This run uses the IHP SG13G2 PDK with a modified .lib file. The gates' delay, capacitance and power values were changed, so the results differ from those of the original IHP SG13G2. The other PDK files (.lef, .gds, wire RC) are unchanged.

`config.mk`:
```
export PLATFORM = ihp-sg13g2
export DESIGN_NAME = spi_flash_responder
export DESIGN_NICKNAME = d
export VERILOG_FILES = /design/src/rtl/spi_flash_rsp_pkg.sv /design/src/rtl/spi_flash_rsp_sync.sv /design/src/rtl/spi_flash_responder.sv
export SDC_FILE = /design/constraint.sdc
export NUM_CORES = 2
export LEC_CHECK = 0
export BUFFER_PORTS_ARGS = -buffer_cell sg13g2_buf_2
export CAP_MARGIN = 40
export CORE_ASPECT_RATIO = 0.9
export CORE_UTILIZATION = 40
export CTS_CLUSTER_SIZE = 8
export DETAILED_ROUTE_END_ITERATION = 12
export LIB_FILES = /design/modified/sg13g2_stdcell_typ_1p20V_25C.lib
export PLACE_DENSITY_LB_ADDON = 0.08
export SYNTH_ARGS = -nofsm -noshare
export SYNTH_HDL_FRONTEND = slang
export SYNTH_SLANG_ARGS = --single-unit
```
`constraint.sdc`:
```
create_clock -name SYSCLK -period 1.7 [get_ports SYSCLK]
set_input_delay 0.34 -clock SYSCLK [delete_from_list [all_inputs] [get_ports SYSCLK]]
set_output_delay 0.34 -clock SYSCLK [all_outputs]
set_load 0.01 [all_outputs]
```
`src/rtl/spi_flash_rsp_pkg.sv`:
```
// rtl/spi_flash_rsp_pkg.sv - shared state encoding and command opcodes for the SPI flash responder
package spi_flash_rsp_pkg;

    typedef enum logic [2:0] {
        ST_IDLE,
        ST_CMD,
        ST_ADDR,
        ST_DUMMY,
        ST_DATA,
        ST_ID,
        ST_STAT,
        ST_IGNORE
    } state_t;

    localparam logic [7:0] CMD_READ      = 8'h03;
    localparam logic [7:0] CMD_RDID      = 8'h9F;
    localparam logic [7:0] CMD_RDSR      = 8'h05;
    localparam logic [7:0] CMD_FAST_READ = 8'h0B;

endpackage

```
`src/rtl/spi_flash_rsp_sync.sv`:
```
// rtl/spi_flash_rsp_sync.sv - 2-flop synchronizer with a third flop for rise/fall detection
module spi_flash_rsp_sync #(
    parameter logic INIT = 1'b0
) (
    input  logic clk,
    input  logic resetn,
    input  logic din,
    output logic dout,
    output logic rise,
    output logic fall
);

    logic [2:0] sr;

    always_ff @(posedge clk) begin
        if (!resetn) begin
            sr <= {3{INIT}};
        end else begin
            sr <= {sr[1:0], din};
        end
    end

    assign dout = sr[1];
    assign rise = sr[1] & ~sr[2];
    assign fall = ~sr[1] & sr[2];

endmodule

```
`src/rtl/spi_flash_responder.sv`:
```
// rtl/spi_flash_responder.sv - SPI mode-0 flash slave (READ/RDID/RDSR); SPI_FLASH_RSP_FAST_READ_EN adds 0x0B
import spi_flash_rsp_pkg::*;

module spi_flash_responder #(
    parameter int          MEM_AW     = 8,
    parameter logic [23:0] JEDEC_ID   = 24'hC22017,
    parameter logic [7:0]  STATUS_VAL = 8'h00
) (
    input  logic              SYSCLK,
    input  logic              NSYSRESET,
    input  logic              SPI_FLASH_SCLK,
    input  logic              SPI_FLASH_SS_N,
    input  logic              SPI_FLASH_SDO,
    output logic              SPI_FLASH_SDI,
    input  logic              mem_we,
    input  logic [MEM_AW-1:0] mem_addr,
    input  logic [7:0]        mem_wdata,
    output logic              cmd_valid,
    output logic [7:0]        cmd_code,
    output logic [15:0]       rd_bytes
);

`ifdef SPI_FLASH_RSP_FAST_READ_EN
    localparam bit FAST_EN = 1'b1;
`else
    localparam bit FAST_EN = 1'b0;
`endif

    logic sclk_s, sclk_rise, sclk_fall;
    logic ss_s, ss_rise, ss_fall;
    logic sdo_s, sdo_rise, sdo_fall;
    logic unused_sync;

    spi_flash_rsp_sync #(.INIT(1'b0)) u_sync_sclk (.clk(SYSCLK), .resetn(NSYSRESET), .din(SPI_FLASH_SCLK),
                                                   .dout(sclk_s), .rise(sclk_rise), .fall(sclk_fall));
    spi_flash_rsp_sync #(.INIT(1'b1)) u_sync_ss   (.clk(SYSCLK), .resetn(NSYSRESET), .din(SPI_FLASH_SS_N),
                                                   .dout(ss_s), .rise(ss_rise), .fall(ss_fall));
    spi_flash_rsp_sync #(.INIT(1'b0)) u_sync_sdo  (.clk(SYSCLK), .resetn(NSYSRESET), .din(SPI_FLASH_SDO),
                                                   .dout(sdo_s), .rise(sdo_rise), .fall(sdo_fall));

    assign unused_sync = ^{sclk_s, sdo_rise, sdo_fall};

    logic [7:0]        mem [0:(1<<MEM_AW)-1];
    state_t            state, nxt;
    logic [2:0]        bit_cnt;
    logic [1:0]        byte_idx;
    logic [7:0]        rx_sr, tx_sr, rx_next;
    logic              sdi_r, active, byte_done;
    logic [MEM_AW-1:0] addr, addr_inc;
    logic [MEM_AW+7:0] addr_shift;

    // A deselect in the same cycle as an SCLK edge wins: the edge is dropped.
    always_comb begin
        active     = (state != ST_IDLE) && !ss_rise;
        rx_next    = {rx_sr[6:0], sdo_s};
        byte_done  = active && sclk_rise && (bit_cnt == 3'd7);
        addr_shift = {addr, rx_next};
        addr_inc   = addr + MEM_AW'(1);
    end

    always_ff @(posedge SYSCLK) begin
        if (mem_we && ss_s) begin
            mem[mem_addr] <= mem_wdata;
        end
    end

    always_ff @(posedge SYSCLK) begin
        if (!NSYSRESET) begin
            state <= ST_IDLE;
        end else begin
            state <= nxt;
        end
    end

    always_comb begin
        nxt = state;
        if (ss_rise) begin
            nxt = ST_IDLE;
        end else if (ss_fall) begin
            nxt = ST_CMD;
        end else if (byte_done) begin
            case (state)
                ST_CMD: begin
                    case (rx_next)
                        CMD_READ:      nxt = ST_ADDR;
                        CMD_RDID:      nxt = ST_ID;
                        CMD_RDSR:      nxt = ST_STAT;
                        CMD_FAST_READ: nxt = FAST_EN ? ST_ADDR : ST_IGNORE;
                        default:       nxt = ST_IGNORE;
                    endcase
                end
                ST_ADDR: begin
                    if (byte_idx == 2'd2) begin
                        nxt = (FAST_EN && cmd_code == CMD_FAST_READ) ? ST_DUMMY : ST_DATA;
                    end
                end
                ST_DUMMY: nxt = ST_DATA;
                default:  nxt = state;
            endcase
        end
    end

    // Next byte is loaded on the completing rising edge; its MSB reaches SDI on the following fall.
    always_ff @(posedge SYSCLK) begin
        if (!NSYSRESET) begin
            bit_cnt   <= 3'd0;
            byte_idx  <= 2'd0;
            rx_sr     <= 8'h00;
            tx_sr     <= 8'hFF;
            sdi_r     <= 1'b1;
            addr      <= '0;
            cmd_valid <= 1'b0;
            cmd_code  <= 8'h00;
            rd_bytes  <= 16'h0000;
        end else begin
            cmd_valid <= 1'b0;
            if (ss_fall) begin
                bit_cnt  <= 3'd0;
                byte_idx <= 2'd0;
                rx_sr    <= 8'h00;
                tx_sr    <= 8'hFF;
                sdi_r    <= 1'b1;
                addr     <= '0;
                rd_bytes <= 16'h0000;
            end else if (ss_rise) begin
                bit_cnt <= 3'd0;
                tx_sr   <= 8'hFF;
                sdi_r   <= 1'b1;
            end else if (active && sclk_rise) begin
                rx_sr   <= rx_next;
                bit_cnt <= bit_cnt + 3'd1;
                if (bit_cnt == 3'd7) begin
                    byte_idx <= (byte_idx == 2'd3) ? 2'd3 : byte_idx + 2'd1;
                    case (state)
                        ST_CMD: begin
                            cmd_valid <= 1'b1;
                            cmd_code  <= rx_next;
                            byte_idx  <= 2'd0;
                            case (rx_next)
                                CMD_RDID: begin
                                    tx_sr    <= JEDEC_ID[23:16];
                                    byte_idx <= 2'd1;
                                end
                                CMD_RDSR: tx_sr <= STATUS_VAL;
                                default:  tx_sr <= 8'hFF;
                            endcase
                        end
                        ST_ADDR: begin
                            addr  <= addr_shift[MEM_AW-1:0];
                            tx_sr <= mem[addr_shift[MEM_AW-1:0]];
                        end
                        ST_DUMMY: tx_sr <= mem[addr];
                        ST_DATA: begin
                            addr     <= addr_inc;
                            tx_sr    <= mem[addr_inc];
                            rd_bytes <= (rd_bytes == 16'hFFFF) ? rd_bytes : rd_bytes + 16'd1;
                        end
                        ST_ID: begin
                            case (byte_idx)
                                2'd1:    tx_sr <= JEDEC_ID[15:8];
                                2'd2:    tx_sr <= JEDEC_ID[7:0];
                                default: tx_sr <= 8'hFF;
                            endcase
                        end
                        ST_STAT: tx_sr <= STATUS_VAL;
                        default: tx_sr <= 8'hFF;
                    endcase
                end
            end else if (active && sclk_fall) begin
                sdi_r <= tx_sr[7];
                tx_sr <= {tx_sr[6:0], 1'b1};
            end
        end
    end

    always_comb begin
        SPI_FLASH_SDI = 1'b1;
        if (state == ST_DATA || state == ST_ID || state == ST_STAT) begin
            SPI_FLASH_SDI = sdi_r;
        end
    end

endmodule

```
`ihp-sg13g2_excerpts/config.mk`:
```
# From ihp-sg13g2/config.mk (excerpt)
# The design's config.mk overrides what is set with ?=.
export DONT_USE_CELLS += \
sg13g2_lgcp_1 \
sg13g2_sighold \
sg13g2_slgcp_1 \
sg13g2_dfrbp_2
export IO_PLACER_V ?= Metal2
export IO_PLACER_H ?= Metal3
export MIN_ROUTING_LAYER    ?= Metal2
export MAX_ROUTING_LAYER    ?= Metal5
```
`ihp-sg13g2_excerpts/tech.lef`:
```
# From ihp-sg13g2/lef/sg13g2_tech.lef (excerpt)
LAYER Metal2
  TYPE ROUTING ;
  DIRECTION VERTICAL ;
  PITCH 0.48 ;
  WIDTH 0.20 ;
END Metal2
LAYER Metal3
  TYPE ROUTING ;
  DIRECTION HORIZONTAL ;
  PITCH 0.42 ;
  WIDTH 0.20 ;
END Metal3
LAYER Metal4
  TYPE ROUTING ;
  DIRECTION VERTICAL ;
  PITCH 0.48 ;
  WIDTH 0.20 ;
END Metal4
LAYER Metal5
  TYPE ROUTING ;
  DIRECTION HORIZONTAL ;
  PITCH 0.42 ;
  WIDTH 0.20 ;
END Metal5
# From ihp-sg13g2/lef/sg13g2_stdcell.lef (excerpt)
SITE CoreSite
  CLASS CORE ;
  SIZE 0.48 BY 3.78 ;
END CoreSite
```
`ihp-sg13g2_excerpts/setRC.tcl`:
```
# From ihp-sg13g2/setRC.tcl (excerpt)
# Resistance in kohm and capacitance in pF, per um of wire. Final timing uses extracted values instead.
set_layer_rc -layer Metal2 -resistance 2.53519E-03 -capacitance 1.69121E-04
set_layer_rc -layer Metal3 -resistance 1.54329E-03 -capacitance 1.82832E-04
set_layer_rc -layer Metal4 -resistance 6.31424E-04 -capacitance 1.66454E-04
set_layer_rc -layer Metal5 -resistance 6.84051E-04 -capacitance 8.57431E-05
set_wire_rc -signal -resistance 2.07259E-03 -capacitance 1.73072E-04
set_wire_rc -clock -resistance 2.48603E-03 -capacitance 1.44812E-04
```
`ihp-sg13g2_excerpts/modified/cells.lib`:
```
/* Modified .lib (not the original IHP SG13G2 values) */
/* Excerpt of the modified library that the flow read. Cells: for some kinds of gate, the type with
   the most total area after synthesis. It also covers part of the worst setup path after layout.
   Delay tables are given for some arcs of that path, cut to the rows and columns near its slews and
   loads. Where several tables fit an arc's edges, the slowest sets its delay; tables that set no
   delay on this path are left out. Further tables are examples, with their first few index points
   only. Everything else is left out. */
/* /design/modified/sg13g2_stdcell_typ_1p20V_25C.lib (modified) */
library (sg13g2_stdcell_typ_1p20V_25C) {
  delay_model : table_lookup;
  capacitive_load_unit (1,pf);
  leakage_power_unit : "1pW";
  time_unit : "1ns";
  voltage_unit : "1V";
  nom_voltage : 1.2;
  power_lut_template (POWER_7x7ds1) {
    variable_1 : input_transition_time;
    variable_2 : total_output_net_capacitance;
  }
  lu_table_template (TIMING_DELAY_7x7ds1) {
    variable_1 : input_net_transition;
    variable_2 : total_output_net_capacitance;
  }
  power_lut_template (passive_POWER_7x1ds1) {
    variable_1 : input_transition_time;
  }
  cell (sg13g2_a21oi_1) {
    area : 9.072;
    cell_leakage_power : 98.4502;
    pin (Y) {
      direction : "output";
      function : "!((A1*A2)+B1)";
    }
    pin (A1) {
      direction : "input";
      capacitance : 0.00289336;
    }
    pin (A2) {
      direction : "input";
      capacitance : 0.00292751;
    }
    pin (B1) {
      direction : "input";
      capacitance : 0.00276316;
    }
  }
  cell (sg13g2_a221oi_1) {
    area : 14.5152;
    pin (Y) {
      direction : "output";
      function : "!((A1*A2)+(B1*B2)+C1)";
      timing () {
        related_pin : "B1";
        timing_sense : negative_unate;
        timing_type : combinational;
        when : "(A1 * !A2 * B2 * !C1)";
        cell_rise (TIMING_DELAY_7x7ds1) {
          index_1 ("0.0186, 0.0966, 0.174");
          index_2 ("0.0234, 0.039, 0.0648");
          values ( \
            "0.16589, 0.242921, 0.370129", \
            "0.182532, 0.259897, 0.387452", \
            "0.197074, 0.274633, 0.402384" \
          );
        }
      }
    }
    pin (A1) {
      direction : "input";
      capacitance : 0.00284789;
    }
    pin (A2) {
      direction : "input";
      capacitance : 0.00288237;
    }
    pin (B1) {
      direction : "input";
      capacitance : 0.00280755;
    }
    pin (B2) {
      direction : "input";
      capacitance : 0.00289977;
    }
    pin (C1) {
      direction : "input";
      capacitance : 0.00274166;
    }
  }
  cell (sg13g2_and2_1) {
    area : 9.072;
    cell_leakage_power : 121.097;
    pin (X) {
      direction : "output";
      function : "(A*B)";
    }
    pin (A) {
      direction : "input";
      capacitance : 0.00226288;
    }
    pin (B) {
      direction : "input";
      capacitance : 0.00225715;
    }
  }
  cell (sg13g2_and4_1) {
    area : 14.5152;
    pin (X) {
      direction : "output";
      function : "(A*B*C*D)";
      timing () {
        related_pin : "D";
        timing_sense : positive_unate;
        timing_type : combinational;
        cell_rise (TIMING_DELAY_7x7ds1) {
          index_1 ("0.0186, 0.0966");
          index_2 ("0.001, 0.0234");
          values ( \
            "0.104752, 0.166886", \
            "0.125714, 0.188136" \
          );
        }
      }
    }
    pin (A) {
      direction : "input";
      capacitance : 0.0021091;
    }
    pin (B) {
      direction : "input";
      capacitance : 0.00222125;
    }
    pin (C) {
      direction : "input";
      capacitance : 0.00221716;
    }
    pin (D) {
      direction : "input";
      capacitance : 0.00222424;
    }
  }
  cell (sg13g2_buf_1) {
    area : 7.2576;
    cell_leakage_power : 92.6663;
    pin (X) {
      direction : "output";
      function : "A";
      internal_power () {
        related_pin : "A";
        rise_power (POWER_7x7ds1) {
          index_1 ("0.0186, 0.0966, 0.174");
          index_2 ("0.001, 0.0234");
          values ( \
            "0.0029715, 0.0031847", \
            "0.00283039, 0.00300514", \
            "0.00285014, 0.00297834" \
          );
        }
      }
    }
    pin (A) {
      direction : "input";
      capacitance : 0.00210495;
    }
  }
  cell (sg13g2_buf_2) {
    area : 9.072;
    pin (X) {
      direction : "output";
      function : "A";
      timing () {
        related_pin : "A";
        timing_sense : positive_unate;
        timing_type : combinational;
        cell_rise (TIMING_DELAY_7x7ds1) {
          index_1 ("0.0186, 0.0966");
          index_2 ("0.001, 0.0468, 0.078");
          values ( \
            "0.0571897, 0.128726, 0.173366", \
            "0.0953786, 0.168017, 0.212609" \
          );
        }
      }
    }
    pin (A) {
      direction : "input";
      capacitance : 0.00243591;
    }
  }
  cell (sg13g2_dfrbpq_1) {
    area : 48.9888;
    cell_leakage_power : 362.466;
    pin (Q) {
      direction : "output";
      function : "IQ";
    }
    pin (CLK) {
      direction : "input";
      capacitance : 0.00254811;
      internal_power () {
        rise_power (passive_POWER_7x1ds1) {
          index_1 ("0.0186, 0.0966, 0.174");
          values ( \
            "0.0086165, 0.00831519, 0.00833578" \
          );
        }
      }
    }
    pin (D) {
      direction : "input";
      capacitance : 0.00130605;
    }
    pin (RESET_B) {
      direction : "input";
      capacitance : 0.00467973;
    }
    ff (IQ,IQN) {
      clear : "RESET_B'";
      clocked_on : "CLK";
      next_state : "D";
    }
  }
  cell (sg13g2_dfrbpq_2) {
    area : 50.8032;
    pin (Q) {
      direction : "output";
      function : "IQ";
      timing () {
        related_pin : "CLK";
        timing_sense : non_unate;
        timing_type : rising_edge;
        cell_rise (TIMING_DELAY_7x7ds1) {
          index_1 ("0.0186, 0.0966");
          index_2 ("0.001, 0.0468");
          values ( \
            "0.112211, 0.160294", \
            "0.137369, 0.185446" \
          );
        }
      }
    }
    pin (CLK) {
      direction : "input";
      capacitance : 0.00255674;
    }
    pin (D) {
      direction : "input";
      capacitance : 0.00130942;
    }
    pin (RESET_B) {
      direction : "input";
      capacitance : 0.00472026;
    }
    ff (IQ,IQN) {
      clear : "RESET_B'";
      clocked_on : "CLK";
      next_state : "D";
    }
  }
  cell (sg13g2_inv_1) {
    area : 5.4432;
    cell_leakage_power : 37.8019;
    pin (Y) {
      direction : "output";
      function : "!(A)";
      timing () {
        related_pin : "A";
        timing_sense : negative_unate;
        timing_type : combinational;
        cell_rise (TIMING_DELAY_7x7ds1) {
          index_1 ("0.0186, 0.0966");
          index_2 ("0.001, 0.0234, 0.039");
          values ( \
            "0.0137783, 0.0568809, 0.0858518", \
            "0.0266884, 0.0853439, 0.115469" \
          );
        }
      }
    }
    pin (A) {
      direction : "input";
      capacitance : 0.00298215;
    }
  }
  cell (sg13g2_mux2_1) {
    area : 18.144;
    pin (X) {
      direction : "output";
      function : "(!S*A0)+(S*A1)";
      timing () {
        related_pin : "S";
        timing_sense : negative_unate;
        timing_type : combinational;
        when : "(A0 * !A1)";
        cell_fall (TIMING_DELAY_7x7ds1) {
          index_1 ("0.0186, 0.0966");
          index_2 ("0.001, 0.0234");
          values ( \
            "0.119202, 0.176028", \
            "0.147913, 0.204677" \
          );
        }
      }
    }
    pin (A0) {
      direction : "input";
      capacitance : 0.00342008;
    }
    pin (A1) {
      direction : "input";
      capacitance : 0.00354807;
    }
    pin (S) {
      direction : "input";
      capacitance : 0.00621188;
    }
  }
  cell (sg13g2_mux4_1) {
    area : 38.1024;
    cell_leakage_power : 278.985;
    pin (X) {
      direction : "output";
      function : "(A0*(!S0*!S1))+(A1*(S0*!S1))+(A2*(!S0*S1))+(A3*(S0*S1))";
      internal_power () {
        related_pin : "S1";
        rise_power (POWER_7x7ds1) {
          index_1 ("0.0186, 0.0966");
          index_2 ("0.001, 0.0234");
          values ( \
            "0.00364387, 0.00379048", \
            "0.00378764, 0.00396521" \
          );
        }
      }
    }
    pin (A0) {
      direction : "input";
      capacitance : 0.00342235;
    }
    pin (A1) {
      direction : "input";
      capacitance : 0.00339448;
    }
    pin (A2) {
      direction : "input";
      capacitance : 0.00342069;
    }
    pin (A3) {
      direction : "input";
      capacitance : 0.00349666;
    }
    pin (S0) {
      direction : "input";
      capacitance : 0.010146;
    }
    pin (S1) {
      direction : "input";
      capacitance : 0.0061722;
    }
  }
  cell (sg13g2_nand2_1) {
    area : 7.2576;
    cell_leakage_power : 52.8096;
    pin (Y) {
      direction : "output";
      function : "!(A*B)";
    }
    pin (A) {
      direction : "input";
      capacitance : 0.00268391;
    }
    pin (B) {
      direction : "input";
      capacitance : 0.00276965;
    }
  }
  cell (sg13g2_nand3_1) {
    area : 9.072;
    pin (Y) {
      direction : "output";
      function : "!(A*B*C)";
      timing () {
        related_pin : "B";
        timing_sense : negative_unate;
        timing_type : combinational;
        cell_fall (TIMING_DELAY_7x7ds1) {
          index_1 ("0.0966, 0.174");
          index_2 ("0.001, 0.0234, 0.039");
          values ( \
            "0.0705778, 0.198528, 0.281716", \
            "0.0858288, 0.226604, 0.311245" \
          );
        }
      }
    }
    pin (A) {
      direction : "input";
      capacitance : 0.00267819;
    }
    pin (B) {
      direction : "input";
      capacitance : 0.00279883;
    }
    pin (C) {
      direction : "input";
      capacitance : 0.00277063;
    }
  }
  cell (sg13g2_nor2_1) {
    area : 7.2576;
    cell_leakage_power : 85.4112;
    pin (Y) {
      direction : "output";
      function : "!(A+B)";
      timing () {
        related_pin : "A";
        timing_sense : negative_unate;
        timing_type : combinational;
        cell_rise (TIMING_DELAY_7x7ds1) {
          index_1 ("0.0186, 0.0966");
          index_2 ("0.001, 0.0234, 0.039");
          values ( \
            "0.0318804, 0.131417, 0.199649", \
            "0.0498641, 0.15507, 0.223532" \
          );
        }
      }
    }
    pin (A) {
      direction : "input";
      capacitance : 0.00386166;
    }
    pin (B) {
      direction : "input";
      capacitance : 0.00370721;
    }
  }
  cell (sg13g2_o21ai_1) {
    area : 9.072;
    cell_leakage_power : 81.0496;
    pin (Y) {
      direction : "output";
      function : "!((A1+A2)*B1)";
      timing () {
        related_pin : "A1";
        timing_sense : negative_unate;
        timing_type : combinational;
        cell_rise (TIMING_DELAY_7x7ds1) {
          index_1 ("0.0186, 0.0966");
          index_2 ("0.001, 0.0234");
          values ( \
            "0.0621626, 0.207973", \
            "0.0886739, 0.23811" \
          );
        }
      }
    }
    pin (A1) {
      direction : "input";
      capacitance : 0.00300068;
    }
    pin (A2) {
      direction : "input";
      capacitance : 0.00297313;
    }
    pin (B1) {
      direction : "input";
      capacitance : 0.00285657;
    }
  }
  cell (sg13g2_or2_1) {
    area : 9.072;
    cell_leakage_power : 76.9797;
    pin (X) {
      direction : "output";
      function : "(A+B)";
      timing () {
        related_pin : "A";
        timing_sense : positive_unate;
        timing_type : combinational;
        cell_rise (TIMING_DELAY_7x7ds1) {
          index_1 ("0.0186, 0.0966");
          index_2 ("0.001, 0.0234, 0.039");
          values ( \
            "0.0360747, 0.0782982, 0.106095", \
            "0.0598595, 0.102418, 0.130249" \
          );
        }
      }
    }
    pin (A) {
      direction : "input";
      capacitance : 0.00241938;
    }
    pin (B) {
      direction : "input";
      capacitance : 0.00225118;
    }
  }
  cell (sg13g2_tiehi) {
    area : 7.2576;
    cell_leakage_power : 52.8402;
    pin (L_HI) {
      direction : "output";
      function : "1";
    }
  }
  cell (sg13g2_xnor2_1) {
    area : 14.5152;
    cell_leakage_power : 112.965;
    pin (Y) {
      direction : "output";
      function : "!(A^B)";
      timing () {
        related_pin : "A";
        timing_sense : non_unate;
        timing_type : combinational;
        cell_rise (TIMING_DELAY_7x7ds1) {
          index_1 ("0.0186, 0.0966, 0.174");
          index_2 ("0.001, 0.0234");
          values ( \
            "0.0310058, 0.106257", \
            "0.0467045, 0.124592", \
            "0.0564569, 0.140429" \
          );
        }
      }
    }
    pin (A) {
      direction : "input";
      capacitance : 0.00674615;
    }
    pin (B) {
      direction : "input";
      capacitance : 0.00610597;
    }
  }
}
```
(results with the modified .lib)
# After elaboration in Yosys (flattened, before gate mapping)

Memories as Yosys holds them, arrays and structs flattened. A register that Yosys moved wholly into a read port is not among the register bits.
Index checks and enable logic that the tools add are counted.

$add $sub $neg: 4
Equal/unequal tests: 17
Multiplexer cells: 21
Bitwise gates (word level): 14
Reduce and logical (&&, ||, !) cells: 27

Operator list:

| kind                  | count |
|---|---|
| $pmux 8 s2            | 3 |
| $pmux 8 s6            | 1 |
| $mux 8                | 5 |
| $pmux 3 s3            | 2 |
| $add 16x1->16 const B | 1 |
| $eq 16x16->1 const B  | 1 |
| $eq 3x3->1 const B    | 4 |
| $not 1->1             | 10 |
| $reduce_and 5->1      | 2 |
| $reduce_and 3->1      | 3 |
| $add 8x1->8 const B   | 1 |
| $eq 8x2->1 const B    | 1 |
| $eq 8x3->1 const B    | 1 |
| $eq 8x8->1 const B    | 1 |
| $mux 1                | 7 |
| $eq 3x2->1 const B    | 2 |
| $reduce_and 2->1      | 3 |
| $reduce_bool 2->1     | 3 |
| $reduce_bool 3->1     | 2 |
| $logic_and 1x1->1     | 5 |
| $reduce_or 5->1       | 1 |
| $and 1x1->1           | 4 |
| $eq 2x2->1 const B    | 2 |
| $mux 2                | 2 |
| 14 further kinds      | 16 |

Register bits: 65
Memory bits (writable): 2,048
Output and inout bits: 26
Word-level logic and storage cells: 98
Memories kept: 1

Memories:

| name | depth | bits a word | rd ports | clocked after Yosys merged registers in | wr ports | RTL line                  | RTL |
|---|---|---|---|---|---|---|---|
| mem  | 256   | 8           | 3        | 1                                       | 1        | spi_flash_responder.sv:43 | `logic [7:0] mem [0:(1<<MEM_AW)-1];` |

# Longest topological paths before layout

Word-level depth: 8
Mapped depth: 14
Depth with buffers taken out: 9

# Hierarchy

A second synthesis with hierarchy kept.

Cells, all modules: 11,861
Area total of the unflattened synthesis: 263,445.4 µm²

By module, submodules not included:

| module              | instances | cells an instance | area each (µm²) | seq. area each (µm²) |
|---|---|---|---|---|
| spi_flash_responder | 1         | 11,834            | 262,824.8       | 103,513.3 |
| spi_flash_rsp_sync  | 3         | 9                 | 206.8           | 147.0 |

# Worst setup path after synthesis

No wires, ideal clock.

Kind: register to register
Start: register addr[1]
End: register tx_sr[0]
Arrival: 1.302 ns
Data required time: 1.620 ns
Setup slack: 0.318 ns
Cell stages (with the launch flop): 11
Cells stage by stage: dfrbpq_1 buf_8 buf_8 buf_8 buf_2 mux4_1 mux4_1 mux4_1 a221oi_1 and4_1 a22oi_1

Cells in the longest elaborated chain, start to end: 5

Ends and longest elaborated chain:

| item                   | RTL line                   | RTL |
|---|---|---|
| start, declared        | spi_flash_responder.sv:49  | `logic [MEM_AW-1:0] addr, addr_inc;` |
| start signal, assigned | spi_flash_responder.sv:149 | `addr <= addr_shift[MEM_AW-1:0];` |
| start signal, assigned | spi_flash_responder.sv:154 | `addr <= addr_inc;` |
| $add 8x1->8            | spi_flash_responder.sv:58  | `addr_inc = addr + MEM_AW'(1);` |
| $mem_v2 256x8          | --                         |  |
| $pmux 8 s6             | spi_flash_responder.sv:134 | `case (state)` |
| $mux 8                 | spi_flash_responder.sv:132 | `if (bit_cnt == 3'd7) begin` |
| $mux 8                 | spi_flash_responder.sv:129 | `end else if (active && sclk_rise) begin` |
| end signal, assigned   | spi_flash_responder.sv:141 | `tx_sr <= JEDEC_ID[23:16];` |
| end signal, assigned   | spi_flash_responder.sv:150 | `tx_sr <= mem[addr_shift[MEM_AW-1:0]];` |
| end signal, assigned   | spi_flash_responder.sv:152 | `ST_DUMMY: tx_sr <= mem[addr];` |
| end, declared          | spi_flash_responder.sv:47  | `logic [7:0] rx_sr, tx_sr, rx_next;` |

No other way between the ends. The select of a mux whose other input is x is not followed.
A chain may end at the register's enable or synchronous reset.

# Worst setup path after layout

Start: register u_sync_sdo.sr[1]
End: register tx_sr[7]

Cells in the longest elaborated chain, start to end: 5

Ends and longest elaborated chain:

| item                                                                  | RTL line                   | RTL |
|---|---|---|
| start, declared                                                       | spi_flash_rsp_sync.sv:13   | `logic [2:0] sr;` |
| start signal, assigned                                                | spi_flash_rsp_sync.sv:17   | `sr <= {3{INIT}};` |
| start signal, assigned                                                | spi_flash_rsp_sync.sv:19   | `sr <= {sr[1:0], din};` |
| parallel branches: the longest is 2 deep, another holds $mem_v2 256x8 | --                         |  |
| $pmux 8 s6 *                                                          | spi_flash_responder.sv:134 |  |
| $mux 8 *                                                              | spi_flash_responder.sv:132 |  |
| $mux 8 *                                                              | spi_flash_responder.sv:129 |  |

Mark *: on every way between the ends. The select of a mux whose other input is x is not followed.

# Use of the excerpt's cells after synthesis

Instances and area:

| library cell     | count  | area of all instances (µm²) |
|---|---|---|
| dfrbpq_1         | 2,121  | 103,905.2 |
| mux4_1           | 1,477  | 56,277.2 |
| mux2_1           | 2,523  | 45,777.3 |
| buf_1            | 2,353  | 17,077.1 |
| nand2_1          | 621    | 4,507.0 |
| buf_2            | 293    | 2,658.1 |
| o21ai_1          | 249    | 2,258.9 |
| a21oi_1          | 224    | 2,032.1 |
| a221oi_1         | 121    | 1,756.3 |
| nor2_1           | 240    | 1,741.8 |
| nand3_1          | 161    | 1,460.6 |
| and2_1           | 81     | 734.8 |
| inv_1            | 57     | 310.3 |
| or2_1            | 27     | 244.9 |
| and4_1           | 16     | 232.2 |
| xnor2_1          | 16     | 232.2 |
| tiehi            | 1      | 7.3 |
| other types (21) | 1,424  | 20,202.3 |
| total            | 12,005 | 261,415.9 |

# Slew, load and delay along the final worst setup path

With extracted wires. A load is pins plus wire; the timer also models wire resistance, so a delay can differ from the table's value at that load.

Kind: register to register
Clock arrival at the launching flip-flop: 0.5108 ns

Arc by arc:

| library cell | timing arc | transitions | input wire delay (ns) | input transition (ns) | output load (pF) | arc delay (ns) | arrival at the output (ns) |
|---|---|---|---|---|---|---|---|
| dfrbpq_2     | CLK->Q     | rise->rise  | 0.0000                | 0.0268                | 0.0348           | 0.1502         | 0.6610 |
| buf_16       | A->X       | rise->rise  | 0.0003                | 0.0544                | 0.1530           | 0.1010         | 0.7623 |
| buf_8        | A->X       | rise->rise  | 0.0029                | 0.0526                | 0.0831           | 0.1052         | 0.8704 |
| buf_2        | A->X       | rise->rise  | 0.0009                | 0.0551                | 0.0190           | 0.1033         | 0.9746 |
| buf_8        | A->X       | rise->rise  | 0.0002                | 0.0505                | 0.0787           | 0.1018         | 1.0766 |
| mux2_1       | S->X       | rise->fall  | 0.0040                | 0.0533                | 0.0086           | 0.1512         | 1.2318 |
| o21ai_1      | A1->Y      | fall->rise  | 0.0001                | 0.0429                | 0.0127           | 0.1473         | 1.3792 |
| nand3_1      | B->Y       | rise->fall  | 0.0001                | 0.1447                | 0.0042           | 0.0994         | 1.4787 |
| a221oi_1     | B1->Y      | fall->rise  | 0.0000                | 0.0690                | 0.0597           | 0.3542         | 1.8329 |
| buf_8        | A->X       | rise->rise  | 0.0040                | 0.4401                | 0.0093           | 0.1785         | 2.0154 |
| o21ai_1      | A1->Y      | rise->fall  | 0.0001                | 0.0386                | 0.0228           | 0.1373         | 2.1528 |
| buf_2        | A->X       | fall->fall  | 0.0008                | 0.1426                | 0.0164           | 0.1354         | 2.2891 |
| nand4_1      | C->Y       | fall->rise  | 0.0005                | 0.0414                | 0.0069           | 0.0539         | 2.3434 |
| and4_1       | D->X       | rise->rise  | 0.0001                | 0.0874                | 0.0113           | 0.1519         | 2.4954 |
| a21oi_1      | A1->Y      | rise->fall  | 0.0002                | 0.0521                | 0.0028           | 0.0336         | 2.5292 |

Arrival: 2.5292 ns
Data required time: 2.1399 ns
Setup slack: -0.3893 ns

(results with the modified .lib)
==> results_dict.tcl <==
set metrics [dict create \
    wl_metal4_um 48200 \
    core_area_um2 650000 \
    clock.fmax_mhz 479 \
    die_w_um 887 \
    multi_input_area_um2 125000 \
    final_nets 13900 \
    ys_seq_area_frac 0.397 \
    vdd_drop_max_v 0.0146 \
    vias 101000 \
    placed_area_um2 282000 \
    crit_fanout 8 \
    min_period_ns 2.09 \
    hold_violations 0 \
    finalClockSkew_ns 0.0212 \
    viasPerCell 7.27 \
    cts-root-buf "buf_16" \
    tightest_slew_ns 0.586 \
    rsz0062_at_grt "true" \
    hold_path_class "flip-flop to flip-flop" \
    pin_count 48 \
    wl_metal2_um 390000 \
    die_area_um2 711000 \
    violations "max-fanout violations, negative setup slack" \
    stdcell_count 13900 \
    p_leak_nw 21200 \
    syn_to_final_growth_pct 15.8 \
    status "finished with violations" \
    drtAntennaViolNets 0 \
    critical_path_class "flip-flop to flip-flop" \
    start_util 0.402 \
    fin_ws_ns -0.389 \
    dp_hpwl_um 675000 \
    cts_made_buffers 335 \
    numPortBuffers 47 \
    h-tree-depth 6 \
    synth_cell_types 38 \
    overflow 0 \
    layout_commonest_cell "mux2_1" \
    drv_fanout 5 \
    grt_start_max_net_pins 17 \
    metal3_length_um 411000 \
    nFillCells 35900 \
    avgSynthCellArea_um2 21.8 \
    p_per_area_nw_per_um2 316 \
    startpoint_type "flip-flop" \
    cts_tree "done" \
    slowest_stage "a221oi_1" \
    clk_path_buf_depth 4 \
    wirelength_um 855000 \
    seq_area_um2 104000 \
    final_area_um2 303000 \
    cap_viol_max_count 0 \
    netlist_area_um2 261000 \
    gp_congestion 0.579 \
    grt_pass1_wl_um 1120000 \
    drc 0 \
    setup_viol 8 \
    netlist_instances 12000 \
    clk_pin_slew_ns 0.03 \
    grt.total_usage 0.149 \
    min_period_over_period 1.23 \
    slew_viol_final 0 \
    placementRows 202 \
    well_tap_count 0 \
    slew_headroom 0.766 \
    synth_seq_cells 2121 \
    clock_latency_ns 0.52 \
    critPathRequiredTime_ns 2.14 \
    reg2reg_slack_ns -0.39 \
    wl_per_cell_um 61.3 \
    critical_path_arrival_ns 2.53 \
    end_kind "flip-flop" \
    drive_gt1_frac 0.162 \
    dp_slack_ns -0.790 \
    first_pass_iters 7 \
    slowest_delay_ns 0.35 \
    drt-initial-drc-count 8354 \
    antenna_found_initial 15 \
    dpl.cell_count 13500 \
    crit_chain "buf_16 > buf_8 > buf_2 > buf_8 > mux2_1 > o21ai_1 > nand3_1 > a221oi_1 > buf_8 > o21ai_1 > buf_2 > nand4_1 > and4_1 > a21oi_1" \
    yosysWarnings 1 \
    grt_pass1_vias 104000 \
    most-common-layout-cells "mux2_1, tiehi, dfrbpq_1, mux4_1, buf_1" \
    path_common_cell "buf_8" \
    die_y_um 802 \
    cts_sinks 2121 \
]
## cells in the mapped netlist
cell type / number / area [um^2]
buf_8: 241 / 5680
and3_1: 14 / 178
inv_1: 57 / 310
inv_2: 3 / 21.8
a21o_1: 31 / 394
or3_1: 9 / 114
buf_1: 2353 / 17100
nor2_2: 2 / 21.8
a22oi_1: 171 / 1860
a21oi_1: 224 / 2030
or2_1: 27 / 245
o21ai_1: 249 / 2260
nor4_1: 29 / 316
nand3b_1: 26 / 330
and2_2: 1 / 10.9
nor3_2: 6 / 98.0
xnor2_1: 16 / 232
nor3_1: 66 / 599
and2_1: 81 / 735
buf_2: 293 / 2660
nand2_1: 621 / 4510
nand2_2: 3 / 32.7
buf_4: 456 / 6620
or4_1: 7 / 102
mux4_1: 1477 / 56300
buf_16: 7 / 318
nor2b_1: 79 / 717
tiehi: 1 / 7.26
nand3_1: 161 / 1460
a221oi_1: 121 / 1760
nor4_2: 5 / 109
mux2_1: 2523 / 45800
nand2b_1: 147 / 1330
xor2_1: 9 / 131
dfrbpq_1: 2121 / 104000
nor2_1: 240 / 1740
nand4_1: 112 / 1220
and4_1: 16 / 232
## through the flow
stage / utilization / hold slack (ns) / TNS, ns / total power, W
finish: 0.465 / 0.196 / -2.20 / 0.0956
global route: 0.465 / 0.0353 / -2.78 / 0.0979
CTS: 0.464 / 0.0236 / -2.17 / 0.0952
detailed placement: 0.434 / 0.182 / -5.07 / 0.0617
global placement: 0.434 / 0.189 / -4.97 / 0.0615
floorplan: - / 0.168 / 0 / 0.0597
## final timing paths
path	cells after the start	from	endpoint
setup / recovery	14	u_sync_sdo.sr[1]$_SDFF_PN0_	tx_sr[7]$_SDFFE_PP1P_
hold / removal	2	cmd_code[1]$_SDFFE_PN0P_	cmd_code[1]$_SDFFE_PN0P_
setup reg to reg	14	u_sync_sdo.sr[1]$_SDFF_PN0_	tx_sr[7]$_SDFFE_PP1P_
hold reg to reg	2	cmd_code[1]$_SDFFE_PN0P_	cmd_code[1]$_SDFFE_PN0P_
## power breakdown
part / internal, W / switching, W
logic: 0.00174 / 0.00310
clock network: 0.0173 / 0.0168
registers: 0.0549 / 0.00174
total: 0.0739 / 0.0216
## cell families after synthesis
kind of cell | count (synthesis) | synth area share
AOI/OAI and AO/OA | 796 | 0.0317
xor gates and xnor gates | 25 | 0.00139
buffers and inverters | 3410 | 0.125
DFF | 2121 | 0.397
muxes | 4000 | 0.390
other | 1 | 0.0000278
and+or+nand+nor | 1652 | 0.0539
## area by class of cell
type | count | area share
flip-flops and latches | 2121 | 0.343
tie cells | 2121 | 0.0509
inverters | 60 | 0.00115
repair buffers | 2767 | 0.133
diodes | 11 | 0.000198
multi-input cells | 6473 | 0.413
clock buffers | 391 | 0.0585
## sequential cells by signal (all words and copies together), names as in the netlist, 2 cells and up, named ones only
register	flops
mem	2048
rd_bytes	16
addr	8
cmd_code	8
tx_sr	8
rx_sr	7
bit_cnt	3
state	3
u_sync_sclk.sr	3
u_sync_ss.sr	3
byte_idx	2
u_sync_sdo.sr	2
## timing repair
item | CTS | global route
gates resized for setup | 181 | 68
setup buffers | 69 | 22
pin swaps | 60 | 60
hold endpoints to repair | 7 | 0
endpoints found under the setup margin | 9 | 9
hold buffers | 5 | 0
## worst max-delay path: cells and delay by family (launching register included)
kind,cells,cell delay (ns)
buffers and inverters,6,0.73
AOI/OAI and AO/OA,4,0.67
and+or+nand+nor,3,0.30
DFF,1,0.15
muxes,1,0.15
## routing by layer
layer / global-route usage / part of all wire / vias to the layer above
Metal2: 0.322 / 0.46 / 50000
Metal3: 0.261 / 0.48 / 3955
Metal4: 0.0139 / 0.056 / 199
Metal5: 0.00280 / 0.0064 / -
Metal1: - / - / 47200
No activity file was read; power rests on OpenSTA's default activity.
